$ cat config.mk
export PLATFORM = ihp-sg13g2
export DESIGN_NAME = mod_arbiter
export DESIGN_NICKNAME = d
export VERILOG_FILES = /design/src/rtl/mod_arbiter.sv
export SDC_FILE = /design/constraint.sdc
export NUM_CORES = 1
export LEC_CHECK = 0
export ABC_AREA = 0
export BUFFER_PORTS_ARGS = -buffer_cell sg13g2_buf_2
export CORE_MARGIN = 20
export CORE_UTILIZATION = 48
export DETAILED_ROUTE_END_ITERATION = 8
export PLACE_DENSITY = 0.73
export SYNTH_ARGS = -nofsm -noshare
export SYNTH_HDL_FRONTEND = slang
export SYNTH_SLANG_ARGS = --single-unit
$ cat constraint.sdc
create_clock -name i_clock -period 4.8 [get_ports i_clock]
set_clock_uncertainty 0.15 [all_clocks]
set_input_delay 1.44 -clock i_clock [delete_from_list [all_inputs] [get_ports i_clock]]
set_output_delay 1.44 -clock i_clock [all_outputs]
set_load 0.01 [all_outputs]
$ cat src/rtl/mod_arbiter.sv
// Round-robin arbiter that shares one repeated-subtraction engine among NREQ requesters.
// Each job returns val rounded down to a multiple of div, plus the remainder.
module mod_arbiter #(
    parameter int unsigned NREQ   = 4,
    parameter int unsigned DATA_W = 8,
    parameter int unsigned DIV_W  = 5
) (
    input  logic                    i_clock,
    input  logic                    i_reset,
    input  logic [NREQ-1:0]         i_req,
    input  logic [NREQ*DATA_W-1:0]  i_req_val,
    input  logic [NREQ*DIV_W-1:0]   i_req_div,
    output logic [NREQ-1:0]         o_grant,
    output logic [NREQ-1:0]         o_done,
    output logic [DATA_W-1:0]       o_result,
    output logic [DATA_W-1:0]       o_remainder,
    output logic                    o_err_div0,
    output logic                    o_busy
);

    localparam int unsigned IDX_W = (NREQ > 1) ? $clog2(NREQ) : 1;

    typedef enum logic [0:0] {StIdle, StCalc} state_e;

    state_e              r_state;
    logic [IDX_W-1:0]    r_ptr;
    logic [NREQ-1:0]     r_sel;
    logic [NREQ-1:0]     r_grant;
    logic [NREQ-1:0]     r_done;
    logic [DATA_W-1:0]   r_val;
    logic [DIV_W-1:0]    r_div;
    logic [DATA_W-1:0]   r_rem;
    logic [DATA_W-1:0]   r_result;
    logic [DATA_W-1:0]   r_remainder;
    logic                r_err;
    logic                r_busy;

    logic                w_found;
    logic [IDX_W-1:0]    w_idx;
    logic [IDX_W-1:0]    w_cand;
    logic [IDX_W-1:0]    w_ptr_next;
    int unsigned         w_j;
    logic [NREQ-1:0]     w_onehot;
    logic [DATA_W-1:0]   w_val;
    logic [DIV_W-1:0]    w_div;
    logic [DATA_W-1:0]   w_div_ext;

    // First requester at or after the pointer, wrapping modulo NREQ.
    always_comb begin
        w_found = 1'b0;
        w_idx   = '0;
        w_cand  = '0;
        w_j     = 0;
        for (int unsigned k = 0; k < NREQ; k++) begin
            w_j = 32'(r_ptr) + k;
            if (w_j >= NREQ) w_j = w_j - NREQ;
            w_cand = IDX_W'(w_j);
            if (!w_found && i_req[w_cand]) begin
                w_found = 1'b1;
                w_idx   = w_cand;
            end
        end
    end

    always_comb begin
        w_onehot = '0;
        w_val    = '0;
        w_div    = '0;
        for (int unsigned s = 0; s < NREQ; s++) begin
            if (IDX_W'(s) == w_idx) begin
                w_onehot[s] = 1'b1;
                w_val       = i_req_val[s*DATA_W +: DATA_W];
                w_div       = i_req_div[s*DIV_W +: DIV_W];
            end
        end
    end

    assign w_ptr_next = (w_idx == IDX_W'(NREQ - 1)) ? '0 : w_idx + IDX_W'(1);
    assign w_div_ext  = DATA_W'(r_div);

    always_ff @(posedge i_clock) begin
        if (i_reset) begin
            r_state     <= StIdle;
            r_ptr       <= '0;
            r_sel       <= '0;
            r_grant     <= '0;
            r_done      <= '0;
            r_val       <= '0;
            r_div       <= '0;
            r_rem       <= '0;
            r_result    <= '0;
            r_remainder <= '0;
            r_err       <= 1'b0;
            r_busy      <= 1'b0;
        end else begin
            r_grant <= '0;
            r_done  <= '0;
            r_err   <= 1'b0;
            case (r_state)
                StIdle: begin
                    r_busy <= 1'b0;
                    if (w_found) begin
                        r_grant <= w_onehot;
                        r_sel   <= w_onehot;
                        r_val   <= w_val;
                        r_div   <= w_div;
                        r_rem   <= w_val;
                        r_ptr   <= w_ptr_next;
                        r_busy  <= 1'b1;
                        r_state <= StCalc;
                    end
                end
                StCalc: begin
                    // busy is left untouched so it stays high through the done cycle
                    if (r_div == '0) begin
                        r_result    <= r_val;
                        r_remainder <= '0;
                        r_done      <= r_sel;
                        r_err       <= 1'b1;
                        r_state     <= StIdle;
                    end else if (r_rem >= w_div_ext) begin
                        r_rem <= r_rem - w_div_ext;
                    end else begin
                        r_result    <= r_val - r_rem;
                        r_remainder <= r_rem;
                        r_done      <= r_sel;
                        r_state     <= StIdle;
                    end
                end
                default: r_state <= StIdle;
            endcase
        end
    end

    assign o_grant     = r_grant;
    assign o_done      = r_done;
    assign o_result    = r_result;
    assign o_remainder = r_remainder;
    assign o_err_div0  = r_err;
    assign o_busy      = r_busy;

endmodule
==> After elaboration in Yosys (flattened, before gate mapping) <==
Cells that the tools add are included.
{ "word_totals": {"ff_bits": 54, "in_bits": 58, "out_inout_bits": 26, "wordCells": 102} }
{ "classes": {"add_sub_neg": 10, "magnitude_cmp": 9, "n_eq_ne": 8, "muxes": 48, "bitwise": 2, "reduce_logical": 13} }
{ "op_table": {"columns": ["operator", "count"], "rows": [
  ["$mux W8", 11],
  ["$mux W5", 4],
  ["$mux W2", 9],
  ["$mux W1", 16],
  ["$pmux W8 S2", 1],
  ["$lt A2 B3 Y1 const B", 4],
  ["$ge A3 B3 Y1 const B", 3],
  ["$bmux W1 S2", 4],
  ["$ge A8 B5 Y1", 1],
  ["$mux W4", 2],
  ["$sub A2 B1 Y2 const B", 4],
  ["$sub A8 B5 Y8", 1],
  ["$sub A8 B8 Y8", 1],
  ["$add A2 B2 Y3 const B", 2],
  ["$ne A2 B2 Y1 const B", 3],
  ["$logic_not A5 Y1", 1],
  ["$eq A2 B2 Y1 const A", 2],
  ["$reduce_and A2 Y1", 2],
  ["$add A2 B1 Y3 const B", 1],
  ["$ge A2 B3 Y1 const B", 1],
  ["$logic_and A1 B1 Y1", 3],
  ["$logic_not A1 Y1", 3],
  ["$reduce_and A3 Y1", 1],
  ["$reduce_or A3 Y1", 1],
  ["8 further kinds", 9]
]} }

==> Depth between registers and ports, before layout <==
Gate-level depths: netlist (run 1).
{ "logic_depth": {"word_depth": 21, "ltp_mapped": 9, "ltp_nobuf": 7} }

==> Worst setup path after synthesis (run 1) <==
Ideal clock, no wire load.
{ "synth_timing": {"path_type": "input-to-reg", "start": "input port i_req[0]", "end": "register r_div[4]", "setup_time_ps": 126, "t_arrival_ps": 2509, "t_required_ps": 4524, "setup_slack_ps": 2015, "path_stages": 8, "n_path_buf": 2, "path_cell_list": "a21o_1 -> a21oi_1 -> o21ai_1 -> buf_2 -> buf_2 -> mux4_1 -> nand2_1 -> a21oi_1"} }
{ "synth_between": {"elab_chain_len": 17, "elab_cells_between_ends": 31, "cone_classes": "eq/ne: 3; mux: 20; reduce/logical: 8"} }
{ "synth_lines": {"columns": ["element", "line_no", "text"], "rows": [
  ["start, declared", "10", "input logic [NREQ-1:0] i_req,"],
  ["$bmux W1 S2", "58", "if (!w_found && i_req[w_cand]) begin"],
  ["$mux W1 (not written as such)", "58", null],
  ["$mux W1", "58", null],
  ["$logic_not A1 Y1", "58", null],
  ["$logic_and A1 B1 Y1", "58", null],
  ["$mux W1", "58", null],
  ["$logic_not A1 Y1", "58", null],
  ["$logic_and A1 B1 Y1", "58", null],
  ["$mux W1", "58", null],
  ["$logic_not A1 Y1", "58", null],
  ["$logic_and A1 B1 Y1", "58", null],
  ["$mux W2", "58", null],
  ["$logic_not A2 Y1", "70", "if (IDX_W'(s) == w_idx) begin"],
  ["$mux W5 (4 in a row)", "70", null],
  ["end signal, assigned", "106", "r_div <= w_div;"],
  ["end, declared", "31", "logic [DIV_W-1:0] r_div;"]
]} }
Parallel ways exist; a longest one is shown, timed or not. The select of a mux whose other input is x is not followed.
A chain may end at the register's enable or synchronous reset.

==> Final worst setup path (run 1) <==
{ "layout_timing": {"start": "input port i_req[0]", "end": "register r_rem[3]"} }
{ "layout_between": {"elab_chain_len": 19, "elab_cells_between_ends": 34, "cone_classes": "eq/ne: 4; mux: 22; reduce/logical: 8"} }
{ "layout_lines": {"columns": ["element", "line_no", "text"], "rows": [
  ["$bmux W1 S2", "58", null],
  ["$mux W1 (not written as such)", "58", null],
  ["$mux W1", "58", null],
  ["$logic_not A1 Y1", "58", null],
  ["$logic_and A1 B1 Y1", "58", null],
  ["$mux W1", "58", null],
  ["$logic_not A1 Y1", "58", null],
  ["$logic_and A1 B1 Y1", "58", null],
  ["$mux W1", "58", null],
  ["$logic_not A1 Y1", "58", null],
  ["$logic_and A1 B1 Y1", "58", null],
  ["$mux W2", "58", null],
  ["$logic_not A2 Y1", "70", null],
  ["$mux W8 (4 in a row)", "70", null],
  ["$mux W8", "102", "if (w_found) begin"],
  ["$pmux W8 S2", "99", "case (r_state)"],
  ["end signal, assigned", "107", "r_rem <= w_val;"],
  ["end signal, assigned", "122", "r_rem <= r_rem - w_div_ext;"],
  ["end, declared", "32", "logic [DATA_W-1:0] r_rem;"]
]} }
Parallel ways exist; a longest one is shown, timed or not. The select of a mux whose other input is x is not followed.

==> flow_summary.json, run 1 <==
{
  "hp-class": "reg2reg",
  "setup_violations": 0,
  "seq_area_frac_synth": 0.4579,
  "h-tree-depth": 3,
  "coreArea_sq_mm": 0.01158,
  "critPathRequiredTime_ps": 4750,
  "cts.sinks": 54,
  "cp_max_fo": 8,
  "n_antenna_cell": 0,
  "r2r_start": "r_ptr[1]$_SDFFE_PP0P_",
  "powerDensity_mw_per_mm2": 228.5,
  "slew_viol_final": 0,
  "io_pins": 84,
  "ir_worst_vdd_v": 0.004039,
  "hold_viol": 0,
  "clkTransAtPathRegs_ps": 50,
  "vias_per_cell": 5.679,
  "synth_seq_cells": 54,
  "die_w_um": 149.7,
  "grt_pass1_vias": 2952,
  "ys_types": 34,
  "p_leak_uw": 0.3126,
  "grt_setup_unrepaired": "false",
  "cts_setup_buffers": 0,
  "cts_resized": 0,
  "syn_avg_cell_area_sq_um": 16.46,
  "holdCritStartpoint": "o_remainder[5]$_SDFFE_PP0P_",
  "synthTopCellsByArea": "dfrbpq_1 (46%), mux4_1 (8.6%), nand2_1 (7.0%), a21oi_1 (5.7%), o21ai_1 (3.8%)",
  "power_frac_comb": 0.385,
  "crit_slowest_cell": "buf_1",
  "status": "finished clean",
  "yosysTopAreaCell": "dfrbpq_1",
  "ys.flop_type": "dfrbpq_1",
  "drt_iter0_drc": 109,
  "worstHoldEndpoint": "o_remainder[5]$_SDFFE_PP0P_",
  "route.detailed.drc": 0,
  "n_tap_cell": 0,
  "routed_wirelength_um": 11810,
  "wl_per_cell_um": 23.66,
  "pwr-share-clk": 0.103,
  "path_class": "in2reg",
  "p_switching_uw": 489.0,
  "yosysMostFrequentCell": "nand2_1",
  "cp.depth": 8,
  "fin_nets": 557,
  "place_hpwl_um": 9810,
  "end_kind": "flop",
  "intPower_uw": 1120,
  "grt_pass1_wl_um": 18330,
  "worst_slack_ps": 1720,
  "wl_metal2_um": 5691,
  "clockRootBuffer": "buf_4",
  "vias": 2834,
  "clk_latency_ps": 240,
  "clock_path_buffers": 2,
  "syn_inst": 351,
  "period_share": 0.6417,
  "dr_wl_metal4_um": 202,
  "cts_tree": "done",
  "die_h_um": 149.7,
  "fin_crit_ps": 3080,
  "fp-row-count": 28,
  "drv_fanout": 0,
  "synth_warnings": 1,
  "slew_headroom": 0.8169,
  "worstPathArrival_ps": 3030,
  "tns_ps": 0,
  "port_buffers": 83,
  "ant_nets": 0,
  "p_sw_frac": 0.3038,
  "netlist_area_sq_mm": 0.005777,
  "r2r_slack_ps": 2770,
  "drt_pass1_iterations": 4,
  "fillerInstances": 641,
  "antenna_found_initial": 0,
  "crit_top_cell": "o21ai_1",
  "worstPathCellList": "buf_2, a21o_1, a21oi_1, o21ai_1, buf_1, mux4_1, o21ai_1, a221oi_1",
  "worstRegToRegCells": 7,
  "worst_r2r_endpoint": "r_rem[3]$_SDFFE_PP0P_",
  "crit_family": "compound AO/OA/AOI/OAI gates",
  "drv_cap": 0,
  "cp_num_buf_inv": 2,
  "ctsHoldBuffers": 0,
  "slowest_delay_ps": 420,
  "p_seq_frac": 0.512,
  "hold_path_depth": 1,
  "synth.top_cells.by_count": "nand2_1 (56), dfrbpq_1 (54), a21oi_1 (36)",
  "place_ws_ps": 1494,
  "cts_made_buffers": 9,
  "drive_above_1_share": 0.1964,
  "dieArea_sq_mm": 0.02241,
  "grt_util_all_layers": 0.07360,
  "routabilityCongestion": 0.6237,
  "start_util": 0.4987,
  "crit_path_start_kind": "input pin",
  "dr_wl_metal3_um": 5894,
  "max_freq_mhz": 324.7,
  "syn_to_final_growth_pct": 21.92,
  "grt_max_degree": 9,
  "worst_pin_slew_ps": 459.0,
  "gr-total-overflow": 0,
  "yosys.area.top_type_share": 0.4579
}
[power by group through the flow]
stage	clock network [uW]	registers, uW	logic [uW]
CTS	174	825	618
global route	190	834	678
global placement	0	832	604
detailed placement	0	835	615
finish	166	824	620
floorplan	0	822	476
[how the worst max path moves through the flow]
| stage | startpoint | to | slack, ps |
|---|---|---|---|
| floorplan | i_req[0] | r_div[4]$_SDFFE_PP0P_ | 2010 |
| global placement | i_req[0] | r_rem[4]$_SDFFE_PP0P_ | 1570 |
| detailed placement | i_req[0] | r_rem[3]$_SDFFE_PP0P_ | 1490 |
| CTS | i_req[0] | r_rem[3]$_SDFFE_PP0P_ | 1760 |
| global route | i_req[0] | r_rem[3]$_SDFFE_PP0P_ | 1660 |
| finish | i_req[0] | r_rem[3]$_SDFFE_PP0P_ | 1720 |
[stage by stage]
| stage | instances | hold slack, ps | area, sq um | total power (uW) | utilization |
|---|---|---|---|---|---|
| 2_1_floorplan | 404 | 104.5 | 6162 | 1298 | - |
| 3_3_place_gp | 488 | 111.8 | 6902 | 1437 | 0.5959 |
| 3_5_place_dp | 488 | 115.9 | 6902 | 1449 | 0.5959 |
| 4_1_cts | 499 | 130.4 | 7044 | 1617 | 0.6081 |
| 5_1_grt | 499 | 138.8 | 7044 | 1702 | 0.6081 |
| 6_report | 499 | 127.2 | 7044 | 1610 | 0.6081 |
[cells by family after synthesis]
kind of cell    share of synthesized area
xor+xnor                          0.03518
flops                              0.4579
mux                               0.09862
compound gates                     0.1369
simple gates                       0.2290
other cells                      0.001256
buf+inv                           0.04114
[metal layers]
metal	vias to the layer above	share of wire	GRT usage
Metal4	4	0.017	0
Metal2	1262	0.48	0.1674
Metal5	-	0.0017	0
Metal3	51	0.50	0.1308
Metal1	1517	-	-
[placed cells by master, fill, tap and decap left out]
cell / Yosys / final
and2_1: 9 / 9
buf_1: 15 / 19
mux4_1: 13 / 13
nand3_1: 6 / 6
nor4_1: 4 / 4
mux2_2: 1 / 1
or3_1: 4 / 4
o21ai_1: 24 / 24
buf_4: 0 / 9
nor3_2: 2 / 2
inv_1: 16 / 18
a21o_1: 8 / 8
xnor2_1: 12 / 12
or3_2: 1 / 1
and4_1: 1 / 1
tiehi: 1 / 54
a221oi_1: 9 / 9
nand2_1: 56 / 56
mux2_1: 3 / 3
nand3b_1: 1 / 1
nand4_1: 1 / 1
buf_2: 2 / 83
nor3_1: 12 / 12
xor2_1: 2 / 2
and3_1: 1 / 1
nor2b_1: 15 / 15
nor2_1: 24 / 24
nor4_2: 1 / 1
or2_1: 7 / 7
a21oi_1: 36 / 36
or4_1: 2 / 2
nand2b_1: 6 / 6
dfrbpq_1: 54 / 54
a21oi_2: 1 / 1
[cell type report]
class,instances,area (sq um),area share
repair buffers,102,890.9,0.1265
multi-input cells,262,2887,0.4098
clock inverters,2,10.89,0.001546
tie cells,54,391.9,0.05564
inverters,16,87.09,0.01236
flip-flops and latches,54,2645,0.3756
clock buffers,9,130.6,0.01855
[flip-flops by register name (all words and copies together) (netlist names), 2 cells and up]
register and cells:
r_val 8, r_div 5, o_grant 4, r_sel 4
o_remainder 8, o_done 4, r_ptr 2, r_rem 8
o_result 8
Power figures use the tool's default switching activity.
==> run 2, diff against run 1 <==
--- a/config.mk
+++ b/config.mk
@@ -5,12 +5,12 @@
 export SDC_FILE = /design/constraint.sdc
 export NUM_CORES = 1
 export LEC_CHECK = 0
-export ABC_AREA = 0
+export ABC_AREA = 1
 export BUFFER_PORTS_ARGS = -buffer_cell sg13g2_buf_2
 export CORE_MARGIN = 20
 export CORE_UTILIZATION = 48
 export DETAILED_ROUTE_END_ITERATION = 8
-export PLACE_DENSITY = 0.73
+export PLACE_DENSITY = 0.76
 export SYNTH_ARGS = -nofsm -noshare
 export SYNTH_HDL_FRONTEND = slang
 export SYNTH_SLANG_ARGS = --single-unit
==> constraint.sdc (replaced) <==
create_clock -name i_clock -period 2.6 [get_ports i_clock]
set_clock_uncertainty 0.15 [all_clocks]
set_input_delay 0.78 -clock i_clock [delete_from_list [all_inputs] [get_ports i_clock]]
set_output_delay 0.78 -clock i_clock [all_outputs]
set_load 0.01 [all_outputs]
==> run 2 against run 1 <==
  * Clock power grew 84%
  * Largest cell class unchanged
  * Synthesized cell count grew 23%
  * Largest power group is now combinational cells
  * Critical path depth grew 8
  * Worst setup slack lost 1300 ps
  * Die area grew 2.7%
  * Count of clock-buffer cells in the layout is the same
  * Critical endpoint is now r_rem[6]$_SDFFE_PP0P_
  * Wire length grew 6.1%
==> flow_summary.json, run 2 <==
{
  "port_buffers": 83,
  "syn_avg_cell_area_sq_um": 13.84,
  "period_share": 0.8545,
  "drv_fanout": 0,
  "yosysMostFrequentCell": "nand2_1",
  "grt_setup_unrepaired": "false",
  "synthTopCellsByArea": "dfrbpq_1 (44%), nand2_1 (10%), nor2_1 (5.6%), a21oi_1 (5.3%), o21ai_1 (5.0%)",
  "syn_to_final_growth_pct": 21.71,
  "vias": 3128,
  "placed_cells": 584,
  "crit_path_start_kind": "input pin",
  "synth_warnings": 1,
  "drv_cap": 0,
  "slowest_delay_ps": 190,
  "tns_ps": 0,
  "clockRootBuffer": "buf_4",
  "fp-row-count": 28,
  "antenna_found_initial": 0,
  "gr-total-overflow": 0,
  "coreArea_sq_mm": 0.01179,
  "worst_pin_slew_ps": 329.9,
  "clk_latency_ps": 240,
  "slew_viol_final": 0,
  "ant_nets": 0,
  "mostFrequentLayoutCells": "nand2_1 (84), buf_2 (83), dfrbpq_1 (54), tiehi (54), nor2_1 (46)",
  "r2r_start": "r_rem[1]$_SDFFE_PP0P_",
  "crit_top_cell": "nand2_1",
  "cp_num_buf_inv": 4,
  "r2r_slack_ps": 540,
  "ctsHoldBuffers": 0,
  "ys_types": 31,
  "utilization": 0.6187,
  "routed_wirelength_um": 12530,
  "status": "finished clean",
  "place_area_sq_mm": 0.007151,
  "powerDensity_mw_per_mm2": 533.4,
  "drt_pass1_iterations": 4,
  "synth_seq_cells": 54,
  "n_antenna_cell": 0,
  "drive_above_1_share": 0.2168,
  "slew_headroom": 0.8684,
  "crit_family": "simple AND/OR/NAND/NOR gates",
  "die_w_um": 151.7,
  "path_class": "in2reg",
  "fin_hold_ws_ps": 137.6,
  "hp-class": "reg2reg",
  "setup.worst_path.start": "i_req[3]",
  "wl_per_cell_um": 21.06,
  "seq_area_frac_synth": 0.4416,
  "vias_per_cell": 5.257,
  "io_pins": 84,
  "place_hpwl_um": 10430,
  "holdCritStartpoint": "r_sel[1]$_SDFFE_PP0P_",
  "worstPathCellList": "buf_2, inv_1, o21ai_1, nand2_1, nand2_2, nor2_2, nor2_1, nand2_1, nor2b_2, inv_2, nor2_2, buf_1, a22oi_1, nand2_1, a21oi_1, a21oi_1",
  "cts_resized": 0,
  "start_util": 0.5083,
  "grt_util_all_layers": 0.07394,
  "stdcell_count": 595,
  "cts_setup_buffers": 0,
  "yosys.area.top_type_share": 0.4416,
  "netlist_area_sq_mm": 0.005991,
  "cts_tree": "done",
  "routabilityCongestion": 0.5934,
  "final_common_cell": "nand2_1",
  "cts_made_buffers": 9,
  "cp_max_fo": 7,
  "p_leak_uw": 0.3102,
  "worstPathArrival_ps": 2190,
  "grt_max_degree": 9,
  "postLayoutCellArea_sq_mm": 0.007292,
  "syn_inst": 433,
  "drt_iter0_drc": 157,
  "setup_violations": 0,
  "yosysTopAreaCell": "dfrbpq_1",
  "ys.flop_type": "dfrbpq_1",
  "clock_path_buffers": 2,
  "crit_slowest_cell": "buf_1",
  "n_tap_cell": 0,
  "h-tree-depth": 3,
  "fillerInstances": 664,
  "end_kind": "flop",
  "grt_pass1_wl_um": 19710,
  "cts.sinks": 54,
  "fin_nets": 653,
  "route.detailed.drc": 0,
  "clkTransAtPathRegs_ps": 50,
  "fin_crit_ps": 2222,
  "hold_viol": 0,
  "critPathRequiredTime_ps": 2560,
  "dieArea_sq_mm": 0.02302,
  "grt_pass1_vias": 3160,
  "ir_worst_vdd_v": 0.01312,
  "max_freq_mhz": 450.1,
  "die_h_um": 151.7,
  "synth.top_cells.by_count": "nand2_1 (84), dfrbpq_1 (54), nor2_1 (46)"
}
run 2: worst reg2reg max path, stage delays in order, from the launching register on:
cell and delay, ps:
dfrbpq_1 270, xor2_1 170, nor2_2 60, a21oi_2 100, nand2_2 70, nand3_1 70, nand2_2 70, a21oi_2 120
nand4_1 160, nand2_1 80, nand2_2 70, buf_1 130, buf_1 130, buf_1 130, o21ai_1 110, a21oi_1 50
run 2: per-layer routing:
| layer | GRT usage | vias to the layer above | routed length, um |
|---|---|---|---|
| Metal1 | - | 1723 | - |
| Metal2 | 0.1792 | 1346 | 6462 |
| Metal5 | 0 | - | 0 |
| Metal4 | 0 | 0 | 265 |
| Metal3 | 0.1230 | 59 | 5801 |
run 2: path summary, 6_finish.rpt:
| path | end | depth (start not counted) |
|---|---|---|
| hold / removal | o_done[1]$_SDFF_PP0_ | 1 |
| hold reg to reg | o_done[1]$_SDFF_PP0_ | 1 |
| setup reg to reg | o_remainder[0]$_SDFFE_PP0P_ | 15 |
| setup / recovery | r_rem[6]$_SDFFE_PP0P_ | 16 |
run 2: through the flow:
step                power [uW]  setup WS (ps)
floorplan                 3129          516.8
global route              4190          216.8
CTS                       3910          400.6
detailed placement        3595          147.4
finish                    3890          378.4
global placement          3535          212.3
run 2: report_power, final:
part           total (uW)  switching [uW]  internal, uW
logic                1930            1210           728
registers            1650             130          1520
clock network         305             175           130
run 2: layout make-up:
| class | count | area (sq um) | area share |
|---|---|---|---|
| Inverter | 48 | 281.2 | 0.03857 |
| Clock inverter | 2 | 10.89 | 0.001493 |
| Clock buffer | 9 | 130.6 | 0.01791 |
| Tie cell | 54 | 391.9 | 0.05374 |
| Timing Repair Buffer | 114 | 978.0 | 0.1341 |
| Sequential cell | 54 | 2645 | 0.3628 |
| Multi-Input combinational cell | 314 | 2854 | 0.3914 |
run 2: kinds of logic after synthesis:
kind of cell           after synthesis  share of synthesized area
AO/OA/AOI/OAI                       92                     0.1532
XOR/XNOR                            13                    0.03150
buffers and inverters               64                    0.08087
flip-flops                          54                     0.4416
other                                1                   0.001211
AND/OR/NAND/NOR                    209                     0.2917
==> run 3, diff against run 2 <==
--- a/config.mk
+++ b/config.mk
@@ -8,9 +8,8 @@
 export ABC_AREA = 1
 export BUFFER_PORTS_ARGS = -buffer_cell sg13g2_buf_2
 export CORE_MARGIN = 20
-export CORE_UTILIZATION = 48
+export CORE_UTILIZATION = 40
 export DETAILED_ROUTE_END_ITERATION = 8
-export PLACE_DENSITY = 0.76
 export SYNTH_ARGS = -nofsm -noshare
 export SYNTH_HDL_FRONTEND = slang
 export SYNTH_SLANG_ARGS = --single-unit
==> run 3 against run 2 <==
  * Count of clock-buffer cells in the layout unchanged
  * Via count is essentially flat
  * Utilization fell by 11 points
  * Flip-flop and latch count stayed put
  * Critical endpoint is now r_rem[1]$_SDFFE_PP0P_
  * Largest cell class unchanged
  * Largest power group unchanged
  * Highest routed layer unchanged
==> flow_summary.json, run 3 (synthesized netlist as in run 2, its figures left out) <==
{
  "placed_cells": 582,
  "syn_to_final_growth_pct": 21.56,
  "grt_pass1_wl_um": 20190,
  "drt_iter0_drc": 160,
  "place_area_sq_mm": 0.007141,
  "wl_metal2_um": 6919,
  "cts_tree": "done",
  "hold_viol": 0,
  "slew_headroom": 0.8704,
  "cts.sinks": 54,
  "cts_resized": 0,
  "p_leak_uw": 0.4605,
  "dr_wl_metal3_um": 5412,
  "vias": 3126,
  "stdcell_count": 593,
  "cts_made_buffers": 9,
  "h-tree-depth": 3,
  "highest_layer": "Metal4",
  "routabilityCongestion": 0.5521,
  "end_kind": "flop",
  "clkTransAtPathRegs_ps": 50,
  "final_common_cell": "buf_2",
  "clock_path_buffers": 2,
  "ir_worst_vdd_v": 0.008608,
  "status": "finished clean",
  "tns_ps": 0,
  "grt_setup_unrepaired": "false",
  "antenna_found_initial": 0,
  "port_buffers": 83,
  "critPathRequiredTime_ps": 2560,
  "clk_latency_ps": 240,
  "drv_fanout": 0,
  "grt_pass1_vias": 3236,
  "drt_pass1_iterations": 4,
  "crit_path_start_kind": "input pin",
  "powerDensity_mw_per_mm2": 537.5,
  "grt_max_degree": 9,
  "slew_viol_final": 0,
  "cts_setup_buffers": 0,
  "drv_cap": 0,
  "power_uw": 3915,
  "drive_above_1_share": 0.2226,
  "coreArea_sq_mm": 0.01429,
  "dr_wl_metal4_um": 283,
  "vias_per_cell": 5.272,
  "place_hpwl_um": 10470,
  "fin_nets": 651,
  "routed_wirelength_um": 12620,
  "fin_crit_ps": 2225,
  "fp-row-count": 31,
  "worst_slack_ps": 375.2,
  "max_freq_mhz": 449.5,
  "io_pins": 84,
  "period_share": 0.8557,
  "cp_max_fo": 8,
  "place_ws_ps": 125.3,
  "gr-total-overflow": 0,
  "grt_util_all_layers": 0.06762,
  "dieArea_sq_mm": 0.02637,
  "start_util": 0.4194,
  "fillerInstances": 890,
  "wl_per_cell_um": 21.27,
  "hp-class": "reg2reg",
  "ctsHoldBuffers": 0,
  "mostFrequentLayoutCells": "buf_2 (86), nand2_1 (84), dfrbpq_1 (54), tiehi (54), nor2_1 (46)",
  "n_tap_cell": 0,
  "postLayoutCellArea_sq_mm": 0.007283,
  "die_h_um": 162.4,
  "n_antenna_cell": 0,
  "path_class": "in2reg",
  "die_w_um": 162.4,
  "ant_nets": 0,
  "setup_violations": 0,
  "route.detailed.drc": 0,
  "worstPathArrival_ps": 2190,
  "worst_pin_slew_ps": 324.9,
  "clockRootBuffer": "buf_4"
}
==> run 3: path summary, 6_finish.rpt <==
| path | start | end | slack (ps) | cells past startpoint |
|---|---|---|---|---|
| max | i_req[3] | r_rem[1]$_SDFFE_PP0P_ | 380 | 16 |
| min | r_sel[2]$_SDFFE_PP0P_ | o_done[2]$_SDFF_PP0_ | 140 | 1 |
| max reg2reg | r_ptr[0]$_SDFFE_PP0P_ | r_rem[1]$_SDFFE_PP0P_ | 530 | 15 |
| min reg2reg | r_sel[2]$_SDFFE_PP0P_ | o_done[2]$_SDFF_PP0_ | 140 | 1 |
==> run 3: stage by stage <==
step | hold slack (ps) | utilization
after floorplan | 114.6 | -
after global placement | 124.1 | 0.4999
after detailed placement | 125.2 | 0.4999
after CTS | 139.4 | 0.5098
after global routing | 149.0 | 0.5098
final | 136.5 | 0.5098
==> run 3: critical path, stage by stage <==
cell and delay (ps):
buf_2 60, inv_1 50, o21ai_1 80, nand2_1 80, nand2_2 70, nor2_2 70, nor2_1 40, nand2_1 30
nor2b_2 170, inv_2 60, nor2_2 160, buf_2 180, a22oi_1 110, a21oi_1 80, nor3_1 70, nor2_1 90
==> run 3: report_power, final <==
group,internal [uW],switching (uW),total [uW]
sequential,1520,122,1640
clock,130,181,311
combinational,730,1230,1960
total,2380,1530,3910
==> run 3: routing by layer <==
layer / vias to the layer above / track usage
Metal1: 1720 / -
Metal2: 1358 / 0.1779
Metal3: 48 / 0.1018
Metal4: 0 / 0
Metal5: - / 0
==> run 3: area by class of cell <==
| class | instances | area [sq um] | area share |
|---|---|---|---|
| clock buffers | 9 | 130.6 | 0.01794 |
| multi-input cells | 314 | 2854 | 0.3919 |
| flip-flops and latches | 54 | 2645 | 0.3632 |
| repair buffers | 112 | 968.9 | 0.1330 |
| tie cells | 54 | 391.9 | 0.05381 |
| inverters | 48 | 281.2 | 0.03861 |
| clock inverters | 2 | 10.89 | 0.001495 |
